$ cat src/rtl/fir_pkg.sv
// -----------------------------------------------------------------------------
// fir_pkg
// Shared constants and arithmetic helpers for the FIR output requantiser.
//   FIR_OUT_W : width of the FIR core output sample (signed)
//   SAMPLE_W  : width of the requantised output sample (signed)
//   DEF_SHIFT : default number of LSBs dropped by rounding
//   sat_round : round-half-up, arithmetic shift and clamp of one FIR sample
// -----------------------------------------------------------------------------
package fir_pkg;

  localparam int FIR_OUT_W = 34;
  localparam int SAMPLE_W  = 16;
  localparam int DEF_SHIFT = 17;

  typedef struct packed {
    logic [SAMPLE_W-1:0] data;
    logic                sat;
  } sat_res_t;

  // Rounds x by adding half an output LSB, drops 'shift' LSBs and clamps the
  // result into the signed SAMPLE_W range. 'sat' reports whether a clamp hit.
  function automatic sat_res_t sat_round(input logic [FIR_OUT_W-1:0] x,
                                         input int unsigned          shift);
    logic signed [FIR_OUT_W:0] sum;
    logic signed [FIR_OUT_W:0] q;
    logic signed [FIR_OUT_W:0] max_v;
    logic signed [FIR_OUT_W:0] min_v;
    sat_res_t                  res;
    max_v    = {{(FIR_OUT_W-SAMPLE_W+2){1'b0}}, {(SAMPLE_W-1){1'b1}}};
    min_v    = {{(FIR_OUT_W-SAMPLE_W+2){1'b1}}, {(SAMPLE_W-1){1'b0}}};
    sum      = $signed({x[FIR_OUT_W-1], x}) + $signed((FIR_OUT_W+1)'(1) << (shift - 1));
    q        = sum >>> shift;
    res.sat  = 1'b1;
    if (q > max_v) begin
      res.data = {1'b0, {(SAMPLE_W-1){1'b1}}};
    end else if (q < min_v) begin
      res.data = {1'b1, {(SAMPLE_W-1){1'b0}}};
    end else begin
      res.data = q[SAMPLE_W-1:0];
      res.sat  = 1'b0;
    end
    return res;
  endfunction

endpackage

$ cat src/rtl/fir_requant_fifo_if.sv
// -----------------------------------------------------------------------------
// fir_requant_fifo_if
// Minimal AXI-Stream bundle used on both sides of the requantiser.
//   tvalid : beat valid (master -> slave)
//   tready : beat accept (slave -> master)
//   tdata  : sample, W bits (master -> slave)
// -----------------------------------------------------------------------------
interface fir_requant_fifo_if #(
  parameter int W = 16
) ();

  logic         tvalid;
  logic         tready;
  logic [W-1:0] tdata;

  modport master (output tvalid, output tdata, input  tready);
  modport slave  (input  tvalid, input  tdata, output tready);

endinterface

$ cat src/rtl/sync_fifo_fwft.sv
// -----------------------------------------------------------------------------
// sync_fifo_fwft
// Single-clock first-word-fall-through FIFO, 2**DEPTH_LOG2 entries.
//   clk, rst_n : clock, asynchronous active-low reset
//   wr, din    : push din (ignored when full and not reading)
//   rd, dout   : pop; dout shows the head entry, or 0 when empty
//   empty/full : derived from level
//   level      : occupancy, 0..2**DEPTH_LOG2
// -----------------------------------------------------------------------------
module sync_fifo_fwft #(
  parameter int WIDTH      = 16,
  parameter int DEPTH_LOG2 = 4
) (
  input  logic                  clk,
  input  logic                  rst_n,
  input  logic                  wr,
  input  logic [WIDTH-1:0]      din,
  input  logic                  rd,
  output logic [WIDTH-1:0]      dout,
  output logic                  empty,
  output logic                  full,
  output logic [DEPTH_LOG2:0]   level
);

  localparam int                DEPTH    = 1 << DEPTH_LOG2;
  localparam logic [DEPTH_LOG2:0] FULL_LVL = (DEPTH_LOG2+1)'(DEPTH);

  logic [WIDTH-1:0]      r_mem [DEPTH];
  logic [DEPTH_LOG2-1:0] r_wr_ptr;
  logic [DEPTH_LOG2-1:0] r_rd_ptr;
  logic [DEPTH_LOG2:0]   r_level;
  logic                  w_wr;
  logic                  w_rd;

  assign empty = (r_level == '0);
  assign full  = (r_level == FULL_LVL);
  assign level = r_level;

  // A read frees a slot in the same cycle, so a write into a full FIFO is
  // legal only alongside a read.
  assign w_rd = rd && !empty;
  assign w_wr = wr && (!full || w_rd);

  // Empty FIFO presents zero so nothing stale leaks after a reset.
  assign dout = empty ? '0 : r_mem[r_rd_ptr];

  // NOTE: storage has no reset; occupancy and pointers alone define validity.
  always_ff @(posedge clk) begin
    if (w_wr) r_mem[r_wr_ptr] <= din;
  end

  // Pointers wrap naturally through their DEPTH_LOG2-bit width.
  always_ff @(posedge clk or negedge rst_n) begin
    if (!rst_n) begin
      r_wr_ptr <= '0;
      r_rd_ptr <= '0;
      r_level  <= '0;
    end else begin
      if (w_wr) r_wr_ptr <= r_wr_ptr + 1'b1;
      if (w_rd) r_rd_ptr <= r_rd_ptr + 1'b1;
      case ({w_wr, w_rd})
        2'b10:   r_level <= r_level + 1'b1;
        2'b01:   r_level <= r_level - 1'b1;
        default: r_level <= r_level;
      endcase
    end
  end

endmodule

$ cat src/rtl/fir_requant_fifo.sv
// -----------------------------------------------------------------------------
// fir_requant_fifo
// Rounds/saturates each FIR output sample to OUT_W bits and buffers it in a
// FWFT FIFO feeding a back-pressurable AXI-Stream master. The FIR side has no
// back-pressure, so a sample arriving at a full FIFO is dropped and flagged.
//   aclk, aresetn : clock, asynchronous active-low reset
//   s_axis_data   : FIR input stream (tready tied high, every beat consumed)
//   m_axis_data   : requantised output stream
//   fill_level    : FIFO occupancy, 0..2**DEPTH_LOG2
//   sat_flag      : sticky, a written sample was clamped
//   ovf_flag      : sticky, a sample was dropped on a full FIFO
//   flag_clr      : synchronous clear of both flags, wins over a set
// -----------------------------------------------------------------------------
module fir_requant_fifo
  import fir_pkg::*;
#(
  parameter int IN_W       = FIR_OUT_W,
  parameter int OUT_W      = SAMPLE_W,
  parameter int SHIFT      = DEF_SHIFT,
  parameter int DEPTH_LOG2 = 4
) (
  input  logic                   aclk,
  input  logic                   aresetn,
  fir_requant_fifo_if.slave      s_axis_data,
  fir_requant_fifo_if.master     m_axis_data,
  output logic [DEPTH_LOG2:0]    fill_level,
  output logic                   sat_flag,
  output logic                   ovf_flag,
  input  logic                   flag_clr
);

  localparam logic        [IN_W:0] ROUND = (IN_W+1)'(1) << (SHIFT - 1);
  localparam logic signed [IN_W:0] MAX_V = {{(IN_W-OUT_W+2){1'b0}}, {(OUT_W-1){1'b1}}};
  localparam logic signed [IN_W:0] MIN_V = {{(IN_W-OUT_W+2){1'b1}}, {(OUT_W-1){1'b0}}};

  logic [IN_W-1:0]        w_in_data;
  logic [IN_W:0]          r_sum;
  logic                   r_v1;
  logic signed [IN_W:0]   w_q;
  logic                   w_hi;
  logic                   w_lo;
  logic [OUT_W-1:0]       w_din;
  logic [OUT_W-1:0]       w_dout;
  logic                   w_empty;
  logic                   w_full;
  logic                   w_rd;
  logic                   w_wr;
  logic                   r_sat_flag;
  logic                   r_ovf_flag;

  assign s_axis_data.tready = 1'b1;
  assign w_in_data          = s_axis_data.tdata;

  // Stage 1: sign-extend by one bit so adding half an LSB cannot overflow.
  // NOTE: sequential state uses non-blocking assignments so every register
  // samples pre-edge values regardless of statement order.
  always_ff @(posedge aclk or negedge aresetn) begin
    if (!aresetn) begin
      r_v1  <= 1'b0;
      r_sum <= '0;
    end else begin
      r_v1 <= s_axis_data.tvalid;
      if (s_axis_data.tvalid) r_sum <= {w_in_data[IN_W-1], w_in_data} + ROUND;
    end
  end

  // Stage 2: arithmetic shift then clamp into the signed OUT_W range.
  assign w_q  = $signed(r_sum) >>> SHIFT;
  assign w_hi = (w_q > MAX_V);
  assign w_lo = (w_q < MIN_V);

  // NOTE: the default assignment first keeps this block free of latches.
  always_comb begin
    w_din = w_q[OUT_W-1:0];
    if (w_hi)      w_din = {1'b0, {(OUT_W-1){1'b1}}};
    else if (w_lo) w_din = {1'b1, {(OUT_W-1){1'b0}}};
  end

  assign w_rd = !w_empty && m_axis_data.tready;
  assign w_wr = r_v1 && (!w_full || w_rd);

  sync_fifo_fwft #(
    .WIDTH      (OUT_W),
    .DEPTH_LOG2 (DEPTH_LOG2)
  ) u_fifo (
    .clk   (aclk),
    .rst_n (aresetn),
    .wr    (w_wr),
    .din   (w_din),
    .rd    (w_rd),
    .dout  (w_dout),
    .empty (w_empty),
    .full  (w_full),
    .level (fill_level)
  );

  assign m_axis_data.tvalid = !w_empty;
  assign m_axis_data.tdata  = w_dout;

  // Sticky flags; a clear in the same cycle as a set wins.
  always_ff @(posedge aclk or negedge aresetn) begin
    if (!aresetn) begin
      r_sat_flag <= 1'b0;
      r_ovf_flag <= 1'b0;
    end else if (flag_clr) begin
      r_sat_flag <= 1'b0;
      r_ovf_flag <= 1'b0;
    end else begin
      if (w_wr && (w_hi || w_lo)) r_sat_flag <= 1'b1;
      if (r_v1 && !w_wr)          r_ovf_flag <= 1'b1;
    end
  end

  assign sat_flag = r_sat_flag;
  assign ovf_flag = r_ovf_flag;

endmodule

$ cat src/flat_wrapper.sv
// flat-port wrapper written by rule: the top's interface ports become plain ports
module fir_requant_fifo_flat import fir_pkg::*;
#(
  parameter int IN_W       = FIR_OUT_W,
  parameter int OUT_W      = SAMPLE_W,
  parameter int SHIFT      = DEF_SHIFT,
  parameter int DEPTH_LOG2 = 4
)
  (aclk, aresetn, fill_level, sat_flag, ovf_flag, flag_clr, s_axis_data_tvalid, s_axis_data_tdata, s_axis_data_tready, m_axis_data_tvalid, m_axis_data_tdata, m_axis_data_tready);
  fir_requant_fifo_if #(.W(IN_W)) s_axis_data_i ();
  fir_requant_fifo_if #(.W(OUT_W)) m_axis_data_i ();
  input  logic aclk;
  input  logic aresetn;
  output logic [DEPTH_LOG2:0] fill_level;
  output logic sat_flag;
  output logic ovf_flag;
  input  logic flag_clr;
  input wire logic [$bits(s_axis_data_i.tvalid)-1:0] s_axis_data_tvalid;
  input wire logic [$bits(s_axis_data_i.tdata)-1:0] s_axis_data_tdata;
  output wire logic [$bits(s_axis_data_i.tready)-1:0] s_axis_data_tready;
  output wire logic [$bits(m_axis_data_i.tvalid)-1:0] m_axis_data_tvalid;
  output wire logic [$bits(m_axis_data_i.tdata)-1:0] m_axis_data_tdata;
  input wire logic [$bits(m_axis_data_i.tready)-1:0] m_axis_data_tready;
  assign s_axis_data_i.tvalid = s_axis_data_tvalid;
  assign s_axis_data_i.tdata = s_axis_data_tdata;
  assign s_axis_data_tready = s_axis_data_i.tready;
  assign m_axis_data_tvalid = m_axis_data_i.tvalid;
  assign m_axis_data_tdata = m_axis_data_i.tdata;
  assign m_axis_data_i.tready = m_axis_data_tready;
  fir_requant_fifo #(.IN_W(IN_W), .OUT_W(OUT_W), .SHIFT(SHIFT), .DEPTH_LOG2(DEPTH_LOG2)) u_core (.aclk(aclk), .aresetn(aresetn), .s_axis_data(s_axis_data_i), .m_axis_data(m_axis_data_i), .fill_level(fill_level), .sat_flag(sat_flag), .ovf_flag(ovf_flag), .flag_clr(flag_clr));
endmodule
$ cat config.mk
export PLATFORM = ihp-sg13g2
export DESIGN_NAME = fir_requant_fifo_flat
export DESIGN_NICKNAME = d
export VERILOG_FILES = /design/src/rtl/fir_pkg.sv /design/src/rtl/fir_requant_fifo_if.sv /design/src/rtl/sync_fifo_fwft.sv /design/src/rtl/fir_requant_fifo.sv /design/src/flat_wrapper.sv
export SDC_FILE = /design/constraint.sdc
export NUM_CORES = 1
export LEC_CHECK = 0
export BUFFER_PORTS_ARGS = -buffer_cell sg13g2_buf_2
export CORE_MARGIN = 20
export CORE_UTILIZATION = 30
export DETAILED_ROUTE_END_ITERATION = 6
export HOLD_SLACK_MARGIN = 0.05
export PLACE_DENSITY = 0.45
export SYNTH_ARGS = -nofsm -noshare
export SYNTH_HDL_FRONTEND = slang
export SYNTH_SLANG_ARGS = --single-unit
$ cat constraint.sdc
create_clock -name aclk -period 1.9 [get_ports aclk]
set_clock_uncertainty 0.15 [all_clocks]
set_input_delay 0.095 -clock aclk [delete_from_list [all_inputs] [get_ports aclk]]
set_output_delay 0.095 -clock aclk [all_outputs]
set_load 0.02 [all_outputs]
# ---- After elaboration in Yosys (flattened, before gate mapping)
# Memories as Yosys holds them, arrays and structs flattened.
# Index checks and enable logic that the tools add are counted.
dict set report totals {
  ff_bits 51
  ram_bits 256
  inputBits 39
  output_inout_bits 25
  elab_cells 44
  n_memories 1
}
# name words width rd rd_ports_with_merged_regs write_ports line_no
set memory_table {}
lappend memory_table {u_core.u_fifo.r_mem 16 16 1 0 1 sync_fifo_fwft.sv:28} ;# logic [WIDTH-1:0] r_mem [DEPTH];
dict set report op_classes {
  n_addsub 5
  order_cmp 2
  n_eq_ne 3
  mux 10
  n_reduce_logical 16
}
# operator count
set ops {}
lappend ops {{$mux W16} 3}
lappend ops {{$add A34 B18 Y35 const B} 1}
lappend ops {{$gt A18 B16 Y1 const B} 1}
lappend ops {{$lt A18 B16 Y1 const B} 1}
lappend ops {{$pmux W5 S2} 1}
lappend ops {{$add A4 B1 Y4 const B} 2}
lappend ops {{$logic_and A1 B1 Y1} 6}
lappend ops {{$mux W1} 6}
lappend ops {{$reduce_bool A2 Y1} 3}
lappend ops {{$add A5 B1 Y5 const B} 1}
lappend ops {{$eq A5 B5 Y1 const B} 1}
lappend ops {{$logic_not A5 Y1} 1}
lappend ops {{$sub A5 B1 Y5 const B} 1}
lappend ops {{$logic_not A1 Y1} 3}
lappend ops {{$logic_or A1 B1 Y1} 3}
lappend ops {{$eq A2 B1 Y1 const B} 1}
lappend ops {{$eq A2 B2 Y1 const B} 1}

# ---- Depth between registers and ports, before layout
# Gate-level depths: netlist (run 1).
dict set report depth {
  depth_word 9
  mapped_depth 8
  ltp_nobuf 4
}

# ---- By module
# A second synthesis (run 1) with hierarchy kept.
dict set report unflattened {
  hier_cells 1048
  hier_area_um2 26205.3
}
# module instances cells_per_inst area_each_um2 seq_area_each_um2
set modules_own_cells {}
lappend modules_own_cells {sync_fifo_fwft 1 864 23616.2 13178.0}
lappend modules_own_cells {fir_requant_fifo 1 184 2589.1 1028.8}

# ---- Worst setup path before layout (run 1)
# OpenSTA, ideal clock, no wires.
dict set report synth_path {
  path_type {register to output}
  startpoint {register u_core.u_fifo.r_rd_ptr[0]}
  endpoint {output port m_axis_data_tdata[12]}
  arrival_ns 1.227
  t_required_ns 1.655
  slack_ns 0.428
  path_stages_with_launch 7
  n_path_buf 3
  path_cell_list {dfrbpq_1 > buf_2 > buf_2 > buf_2 > mux4_1 > a21oi_1 > a221oi_1}
}
dict set report synth_between {
  elab_chain_cells 2
}
# element line_no
set synth_rtl {}
lappend synth_rtl {{start, declared} sync_fifo_fwft.sv:30} ;# logic [DEPTH_LOG2-1:0] r_rd_ptr;
lappend synth_rtl {{start signal, assigned} sync_fifo_fwft.sv:60} ;# if (w_rd) r_rd_ptr <= r_rd_ptr + 1'b1;
lappend synth_rtl {{$mem_v2 Z16 W16} n/a}
lappend synth_rtl {{$mux W16} sync_fifo_fwft.sv:45} ;# assign dout = empty ? '0 : r_mem[r_rd_ptr];
lappend synth_rtl {{end, declared} flat_wrapper.sv:22} ;# output wire logic [$bits(m_axis_data_i.tdata)-1:0] m_axis_data_tdata;
# Every way passes these cells.

# ---- Worst setup path after layout (run 1)
dict set report layout_path {
  startpoint {input port s_axis_data_tdata[23]}
  endpoint {register u_core.r_sum[33]}
}
dict set report layout_between {
  elab_chain_cells 1
}
# element line_no
set layout_rtl {}
lappend layout_rtl {{start, declared} flat_wrapper.sv:19} ;# input wire logic [$bits(s_axis_data_i.tdata)-1:0] s_axis_data_tdata;
lappend layout_rtl {{$add A34 B18 Y35} fir_requant_fifo.sv:63} ;# if (s_axis_data.tvalid) r_sum <= {w_in_data[IN_W-1], w_in_data} + ROUND;
lappend layout_rtl {{end signal, assigned} fir_requant_fifo.sv:63}
lappend layout_rtl {{end, declared} fir_requant_fifo.sv:37} ;# logic [IN_W:0] r_sum;
# Every way passes these cells.
# A chain may end at the register's enable or synchronous reset.

==> metrics.json, run 1 <==
{
  "pwr": {
    "leakage_nw": 3510,
    "power_report.internal_total_w": 0.0206,
    "clock_power_share": 0.216,
    "max-vdd-ir-drop_mv": 6.97,
    "power.share.combinational": 0.289,
    "seq_power_share": 0.495,
    "finalPower_w": 0.0267,
    "total_switching_power_w": 0.00613,
    "power.density_cell_area_mw_per_mm2": 855,
    "netSwitchingFraction": 0.229
  },
  "worst_setup_path": {
    "startpoint_type": "input port",
    "worst-path-buf-inv": 3,
    "cp_data_arrival_time_ns": 1.88,
    "timing.critical_path.fanout_max": 6,
    "crit_path_max_delay_family": "buffers and inverters",
    "crit_path_end_kind": "flop",
    "path_class": "in2reg",
    "critical_path.most_common_cell": "dlygate4sd3_1",
    "timing.critical_path.cells": "dlygate4sd3_1 > buf_2 > nand4_1 > nor4_1 > mux2_1 > nand3_1 > dlygate4sd3_1",
    "critical-path-slowest-cell": "nor4_1",
    "worst-endpoint-required_ns": 1.91,
    "cp_slowest_stage_delay_ns": 0.40
  },
  "global_route": {
    "grt_max_degree": 9,
    "antenna_found_initial": 0,
    "first_global_vias": 9569,
    "gr-total-overflow": 0,
    "grt_pass1_wl_um": 72900,
    "grt_util_overall": 0.0580
  },
  "final_layout": {
    "area.sequential_sq_mm": 0.0142,
    "multi_input_gate_area_sq_mm": 0.0101,
    "fin_nets": 1498,
    "layout-area-overhead-vs-synth_pct": 22.3,
    "antenna-diode-count": 0,
    "layout-drive-gt1-share": 0.114,
    "final_util": 0.374,
    "instances_no_fill": 1461,
    "nFillCells": 5054
  },
  "placed_design": {
    "place.detailed.instances": 1370,
    "finalWeightedCongestion": 0.495,
    "dp_worst_setup_slack_ns": 0.0456,
    "port-buffer-count": 46,
    "dp.final_hpwl_um": 35200
  },
  "clocking": {
    "clk_transition_reported_paths_ns": 0.02,
    "clock_sink_count": 290,
    "clock_tree.buffer_depth": 3,
    "deepest_level_of_the_cts_h_tree": 3,
    "numCtsBuffers": 46,
    "clockRootBuffer": "buf_16",
    "cts_tree": "done",
    "insertion_delay_ns": 0.28
  },
  "timing": {
    "drv_fanout": 0,
    "setup_total_negative_slack_ns": 0,
    "timing.slew.headroom": 0.788,
    "final_critical_path_setup_slack_ns": 0.0281,
    "rsz0062_at_grt": "yes",
    "finalWorstPathRequiredPeriod_ns": 1.87,
    "drv_slew": 0,
    "setup_viol": 0,
    "hold_viol": 0,
    "worst-slew-pin-transition_ns": 0.531,
    "max_freq_mhz": 534,
    "finalCritPeriodShare": 0.985
  },
  "floorplan": {
    "rows": 76,
    "initial_core_util": 0.306,
    "die_h_um": 332,
    "taps": 0,
    "io-pin-count": 64,
    "core_area_sq_mm": 0.0837,
    "dieArea_sq_mm": 0.110,
    "horizontal_die_dimension_um": 332
  },
  "routing": {
    "wire_per_inst_um": 33.5,
    "wire_length_on_metal2_um": 24600,
    "route.detailed.drc": 0,
    "vias_per_cell": 5.81,
    "detail_route.wirelength_um": 48900,
    "drt_first_pass_iters": 4,
    "route.metal4.wl_um": 60,
    "metal3RoutedLength_um": 24200,
    "top_layer_used": "Metal4",
    "drt-initial-drc-count": 225,
    "detailroute.via_count": 8492,
    "route.antenna.remaining_nets": 0
  },
  "synth": {
    "synth_top_cells_by_area": "dfrbpq_1, mux2_1, mux4_1",
    "synth.ff_latch_count": 290,
    "synth_top_flop_cell": "dfrbpq_1",
    "synthesis.instances": 1028,
    "synth.most_common_cell": "dfrbpq_1",
    "syn_area_sq_mm": 0.0256,
    "synth_top_area_frac": 0.555,
    "synth_commonest_cells": "dfrbpq_1, mux2_1, mux4_1",
    "count_of_unique_library_cells_instantiated_by_yosys": 30,
    "yosys_warnings": 1,
    "ys_seq_area_frac": 0.555,
    "synth_area_leader_cell": "dfrbpq_1",
    "average_instance_area_after_synthesis_sq_um": 24.9
  },
  "hold_path": {
    "type_of_the_tightest_min_delay_check": "in2reg"
  },
  "run": {
    "maxCapViolations": 0
  },
  "outcome": {
    "status": "completed"
  }
}
sequential cells by signal, summed over array words and instances (netlist names):
register	cells
u_core.u_fifo.r_mem	256
u_core.r_sum	18
u_core.u_fifo.level	5
u_core.u_fifo.r_rd_ptr	4
u_core.u_fifo.r_wr_ptr	4
u_core.ovf_flag	1
u_core.r_v1	1
u_core.sat_flag	1
per-layer routing:
metal   up-vias  GRT usage
Metal1     4628          -
Metal2     3844      0.128
Metal3       20      0.106
Metal5        -          0
Metal4        0          0
cell families (layout without fill, tap and decap cells):
family,count (synthesis),in the layout,share of synthesized area
mux,339,339,0.290
flops,290,290,0.555
buf+inv,133,310,0.0514
simple gates,129,129,0.0445
compound gates,110,110,0.0431
xor+xnor,26,26,0.0148
other cells,1,257,0.000284
area by class of cell:
| type | count | share of cell area |
|---|---|---|
| clock buffer | 50 | 0.0725 |
| inverter | 15 | 0.00261 |
| timing repair buffer | 245 | 0.0884 |
| sequential | 290 | 0.454 |
| multi-input combinational | 604 | 0.322 |
| tie | 257 | 0.0596 |
path summary, 6_finish.rpt:
check,from,to,slack (ns),cells past startpoint
max,s_axis_data_tdata[23],u_core.r_sum[33]$_DFFE_PN0P_,0.03,7
min,s_axis_data_tdata[16],u_core.r_sum[23]$_DFFE_PN0P_,0.13,5
max reg2reg,u_core.u_fifo.level[2]$_DFFE_PN0P_,u_core.u_fifo.r_mem[4][5]$_DFFE_PP_,0.17,6
min reg2reg,u_core.ovf_flag$_DFFE_PN0P_,u_core.ovf_flag$_DFFE_PN0P_,0.14,2
max in group asynchronous,aresetn,u_core.u_fifo.r_wr_ptr[0]$_DFFE_PN0P_,0.82,4
min in group asynchronous,aresetn,u_core.r_sum[33]$_DFFE_PN0P_,0.25,2
power by group through the flow:
stage	logic (W)	registers, W	clock network, W
finish	0.00773	0.0132	0.00577
global route	0.00844	0.0135	0.00608
CTS	0.00772	0.0133	0.00585
detailed placement	0.00759	0.0133	0
global placement	0.00756	0.0133	0
floorplan	0.00576	0.0129	0
what timing repair did:
action,CTS,global route
setup endpoints to repair,13,26
hold buffers,36,0
pin swaps,4,4
setup buffers,1,4
gates resized for setup,10,20
endpoints found under the hold margin,36,0
through the flow:
step	hold slack (ns)	area (sq um)
after global placement	0.0641	28200
after floorplan	-0.0228	27400
after CTS	0.0856	31100
after detailed placement	0.0693	28200
after global routing	0.0967	31300
final	0.132	31300
worst min-delay path, stage by stage:
cell	delay [ns]
buf_2	0.08
and4_1	0.11
nand4_1	0.07
xor2_1	0.09
a21oi_1	0.07
cells in the final DEF (no fill, tap or decap):
cell type,count
xor2_1,6
nand3b_1,6
nand2b_1,2
nand2_1,26
and4_1,1
mux2_1,275
buf_2,76
or4_1,1
dfrbpq_2,2
buf_4,12
nor2b_2,1
buf_8,15
a21oi_2,2
mux4_1,64
dlygate4sd3_1,36
a22oi_1,2
tiehi,257
buf_1,101
nor2_1,37
nor4_1,7
nor4_2,3
nand4_1,10
xnor2_1,20
nand3_1,13
o21ai_1,34
a21o_1,4
a21oi_1,53
buf_16,55
a221oi_1,15
nor2b_1,16
nor3_1,5
inv_1,15
dfrbpq_1,288
or3_1,1
Power figures use the tool's default switching activity.
==> run 2: changes to the inputs <==
Settings changed: SETUP_SLACK_MARGIN set to 0.2.
==> metrics.json, run 2 (same netlist as run 1, synthesis figures left out) <==
{
  "floorplan": {
    "die_h": {"value": 332, "unit": "um", "change": "unchanged"},
    "initial_core_util": {"value": 0.306, "change": "unchanged"},
    "core_area": {"value": 0.0837, "unit": "sq mm", "change": "unchanged"},
    "io-pin-count": {"value": 64, "change": "unchanged"},
    "rows": {"value": 76, "change": "unchanged"},
    "dieArea": {"value": 0.110, "unit": "sq mm", "change": "unchanged"},
    "horizontal_die_dimension": {"value": 332, "unit": "um", "change": "unchanged"},
    "taps": {"value": 0, "change": "unchanged"}
  },
  "worst_setup_path": {
    "crit_path_end_kind": {"value": "primary output", "change": "was flop"},
    "ff2ff_path_depth": {"value": 7, "change": "was 6"},
    "critical_path.most_common_cell": {"value": "buf_16", "change": "was dlygate4sd3_1"},
    "timing.critical_path.cells": {"value": "buf_16 > buf_16 > mux4_1 > nor2b_2 > a21oi_2 > a221oi_1 > buf_2", "change": "was dlygate4sd3_1 > buf_2 > nand4_1 > nor4_1 > mux2_1 > nand3_1 > dlygate4sd3_1"},
    "worst-endpoint-required": {"value": 1.65, "unit": "ns", "change": "was 1.91 ns"},
    "crit_path_max_delay_family": {"value": "buffers and inverters", "change": "unchanged"},
    "timing.rr.end": {"value": "u_core.u_fifo.r_mem[2][10]$_DFFE_PP_", "change": "was u_core.u_fifo.r_mem[4][5]$_DFFE_PP_"},
    "timing.critical_path.fanout_max": {"value": 6, "change": "unchanged"},
    "startpoint_type": {"value": "flop", "change": "was input port"},
    "path_class": {"value": "reg2out", "change": "was in2reg"},
    "critical-path-slowest-cell": {"value": "a221oi_1", "change": "was nor4_1"},
    "cp_data_arrival_time": {"value": 1.49, "unit": "ns", "change": "was 1.88 ns"},
    "reg2reg_slack": {"value": 0.28, "unit": "ns", "change": "was 0.17 ns"},
    "cp_slowest_stage_delay": {"value": 0.29, "unit": "ns", "change": "was 0.40 ns"},
    "reg_to_reg_startpoint": {"value": "u_core.u_fifo.level[2]$_DFFE_PN0P_", "change": "unchanged"},
    "worst-path-buf-inv": {"value": 3, "change": "unchanged"}
  },
  "final_layout": {
    "layout-drive-gt1-share": {"value": 0.149, "change": "was 0.114"},
    "layout_common_cells": {"value": "dfrbpq_1, mux2_1, tiehi", "change": "unchanged"},
    "design_area": {"value": 0.0319, "unit": "sq mm", "change": "was 0.0313 sq mm"},
    "layout.cells.most_common": {"value": "dfrbpq_1", "change": "unchanged"},
    "registers.top_by_ff_count": {"value": "u_core.u_fifo.r_mem", "change": "unchanged"},
    "largest_register_ff_count": {"value": 256, "change": "unchanged"},
    "antenna-diode-count": {"value": 0, "change": "unchanged"},
    "instances_no_fill": {"value": 1480, "change": "was 1,461"},
    "fin_nets": {"value": 1517, "change": "was 1,498"},
    "layout-area-overhead-vs-synth": {"value": 24.7, "unit": "%", "change": "was 22.3%"}
  },
  "hold_path": {
    "type_of_the_tightest_min_delay_check": {"value": "in2reg", "change": "unchanged"},
    "min_to": {"value": "u_core.r_sum[25]$_DFFE_PN0P_", "change": "was u_core.r_sum[23]$_DFFE_PN0P_"},
    "worst_hold_startpoint": {"value": "s_axis_data_tdata[21]", "change": "was s_axis_data_tdata[16]"},
    "worstHoldPathCells": {"value": 5, "change": "unchanged"}
  },
  "global_route": {
    "antenna_found_initial": {"value": 0, "change": "unchanged"},
    "first_global_vias": {"value": 9655, "change": "was 9,569"},
    "grt_max_degree": {"value": 9, "change": "unchanged"},
    "grt_pass1_wl": {"value": 73600, "unit": "um", "change": "was 72,900 um"},
    "gr-total-overflow": {"value": 0, "change": "unchanged"},
    "grt_util_overall": {"value": 0.0585, "change": "was 0.0580"}
  },
  "routing": {
    "drt_first_pass_iters": {"value": 4, "change": "unchanged"},
    "drt-initial-drc-count": {"value": 263, "change": "was 225"},
    "route.detailed.drc": {"value": 0, "change": "unchanged"},
    "detail_route.wirelength": {"value": 49100, "unit": "um", "change": "was 48,900 um"},
    "vias_per_cell": {"value": 5.82, "change": "was 5.81"},
    "route.antenna.remaining_nets": {"value": 0, "change": "unchanged"},
    "detailroute.via_count": {"value": 8608, "change": "was 8,492"},
    "wire_per_inst": {"value": 33.2, "unit": "um", "change": "was 33.5 um"}
  },
  "timing": {
    "whs": {"value": 0.115, "unit": "ns", "change": "was 0.132 ns"},
    "hold_viol": {"value": 0, "change": "unchanged"},
    "drv_fanout": {"value": 0, "change": "unchanged"},
    "final_critical_path_setup_slack": {"value": 0.164, "unit": "ns", "change": "was 0.0281 ns"},
    "worst-slew-pin-transition": {"value": 0.488, "unit": "ns", "change": "was 0.531 ns"},
    "finalWorstPathRequiredPeriod": {"value": 1.74, "unit": "ns", "change": "was 1.87 ns"},
    "max_freq": {"value": 576, "unit": "MHz", "change": "was 534 MHz"},
    "timing.slew.headroom": {"value": 0.805, "change": "was 0.788"},
    "rsz0062_at_grt": {"value": "yes", "change": "unchanged"},
    "setup_total_negative_slack": {"value": 0, "unit": "ns", "change": "unchanged"},
    "finalCritPeriodShare": {"value": 0.914, "change": "was 0.985"},
    "drv_slew": {"value": 0, "change": "unchanged"},
    "setup_viol": {"value": 0, "change": "unchanged"}
  },
  "placed_design": {
    "dp.final_hpwl": {"value": 35200, "unit": "um", "change": "unchanged"},
    "place.detailed.instances": {"value": 1370, "change": "unchanged"},
    "finalWeightedCongestion": {"value": 0.495, "change": "unchanged"},
    "placement.cell_area": {"value": 0.0282, "unit": "sq mm", "change": "unchanged"},
    "dp_worst_setup_slack": {"value": 0.0456, "unit": "ns", "change": "unchanged"},
    "port-buffer-count": {"value": 46, "change": "unchanged"}
  },
  "pwr": {
    "seq_power_share": {"value": 0.486, "change": "was 0.495"},
    "leakage": {"value": 3480, "unit": "nW", "change": "was 3510 nW"},
    "power.density_cell_area": {"value": 854, "unit": "mW/mm^2", "change": "was 855 mW/mm^2"},
    "netSwitchingFraction": {"value": 0.230, "change": "was 0.229"},
    "power.share.combinational": {"value": 0.302, "change": "was 0.289"},
    "max-vdd-ir-drop": {"value": 7.99, "unit": "mV", "change": "was 6.97 mV"},
    "power_report.internal_total": {"value": 0.0210, "unit": "W", "change": "was 0.0206 W"},
    "total_switching_power": {"value": 0.00625, "unit": "W", "change": "was 0.00613 W"},
    "clock_power_share": {"value": 0.212, "change": "was 0.216"}
  },
  "clocking": {
    "insertion_delay": {"value": 0.27, "unit": "ns", "change": "was 0.28 ns"},
    "deepest_level_of_the_cts_h_tree": {"value": 3, "change": "unchanged"},
    "clockRootBuffer": {"value": "buf_16", "change": "unchanged"},
    "clock_tree.buffer_depth": {"value": 3, "change": "unchanged"},
    "clk_transition_reported_paths": {"value": 0.03, "unit": "ns", "change": "was 0.02 ns"},
    "cts_tree": {"value": "done", "change": "unchanged"},
    "clock_sink_count": {"value": 290, "change": "unchanged"},
    "numCtsBuffers": {"value": 46, "change": "unchanged"}
  },
  "outcome": {
    "status": {"value": "completed", "change": "unchanged"}
  },
  "run": {
    "maxCapViolations": {"value": 0, "change": "unchanged"}
  }
}
run 2: changes by cell type in the layout (fill, tap and decap cells not counted), moves of 3 or more:
cell / change
nor4_1: -3
buf_8: +6
buf_4: +7
buf_2: +14
buf_16: +5
a21oi_1: -6
nor2b_2: +9
nor4_2: +3
nor2b_1: -9
a21oi_2: +6
buf_1: -13
run 2: what timing repair did:
| action | CTS | global route |
|---|---|---|
| setup buffers | 6 | 18 |
| hold buffers | 38 | 1 |
| hold endpoints to repair | 36 | 1 |
| pin swaps | 9 | 19 |
| resized for setup | 48 | 52 |
| setup endpoints to repair | 94 | 146 |
run 2: power groups by stage:
stage	registers [W]	clock network (W)	logic [W]
floorplan	0.0129	0	0.00576
global placement	0.0133	0	0.00756
detailed placement	0.0133	0	0.00759
CTS	0.0133	0.00585	0.00803
global route	0.0135	0.00608	0.00894
finish	0.0132	0.00577	0.00823
run 2: layer usage:
| metal | global-route usage | part of all wire | routed length, um |
|---|---|---|---|
| Metal2 | 0.129 | 0.50 | 24600 |
| Metal3 | 0.107 | 0.49 | 24300 |
| Metal4 | 0 | 0.0030 | 147 |
| Metal5 | 0 | 0 | 0 |
run 2: how the worst max path moves through the flow:
stage,cells past startpoint,to,from
CTS,7,m_axis_data_tdata[15],u_core.u_fifo.r_rd_ptr[0]$_DFFE_PN0P_
floorplan,6,m_axis_data_tdata[12],u_core.u_fifo.r_rd_ptr[0]$_DFFE_PN0P_
global placement,6,u_core.u_fifo.r_mem[8][11]$_DFFE_PP_,u_core.u_fifo.level[2]$_DFFE_PN0P_
global route,7,m_axis_data_tdata[15],u_core.u_fifo.r_rd_ptr[0]$_DFFE_PN0P_
finish,7,m_axis_data_tdata[15],u_core.u_fifo.r_rd_ptr[0]$_DFFE_PN0P_
detailed placement,6,u_core.u_fifo.r_mem[8][7]$_DFFE_PP_,u_core.u_fifo.level[2]$_DFFE_PN0P_
run 2: final cells by class:
type	instances	area [sq um]
Inverter	15	81.6
Tie cell	257	1870
Timing Repair Buffer	264	3270
Sequential cell	290	14200
Multi-Input combinational cell	604	10200
Fill cell	5021	51800
Clock buffer	50	2270
run 2: metrics by stage:
step | total power, W | utilization
global placement | 0.0208 | 0.336
global route | 0.0285 | 0.381
CTS | 0.0272 | 0.375
floorplan | 0.0186 | -
finish | 0.0272 | 0.381
detailed placement | 0.0209 | 0.336
run 2: tightest hold or removal path: stages:
cell     delay (ns)
buf_2          0.06
nand4_1        0.12
nor3_1         0.08
xnor2_1        0.09
a21oi_1        0.06
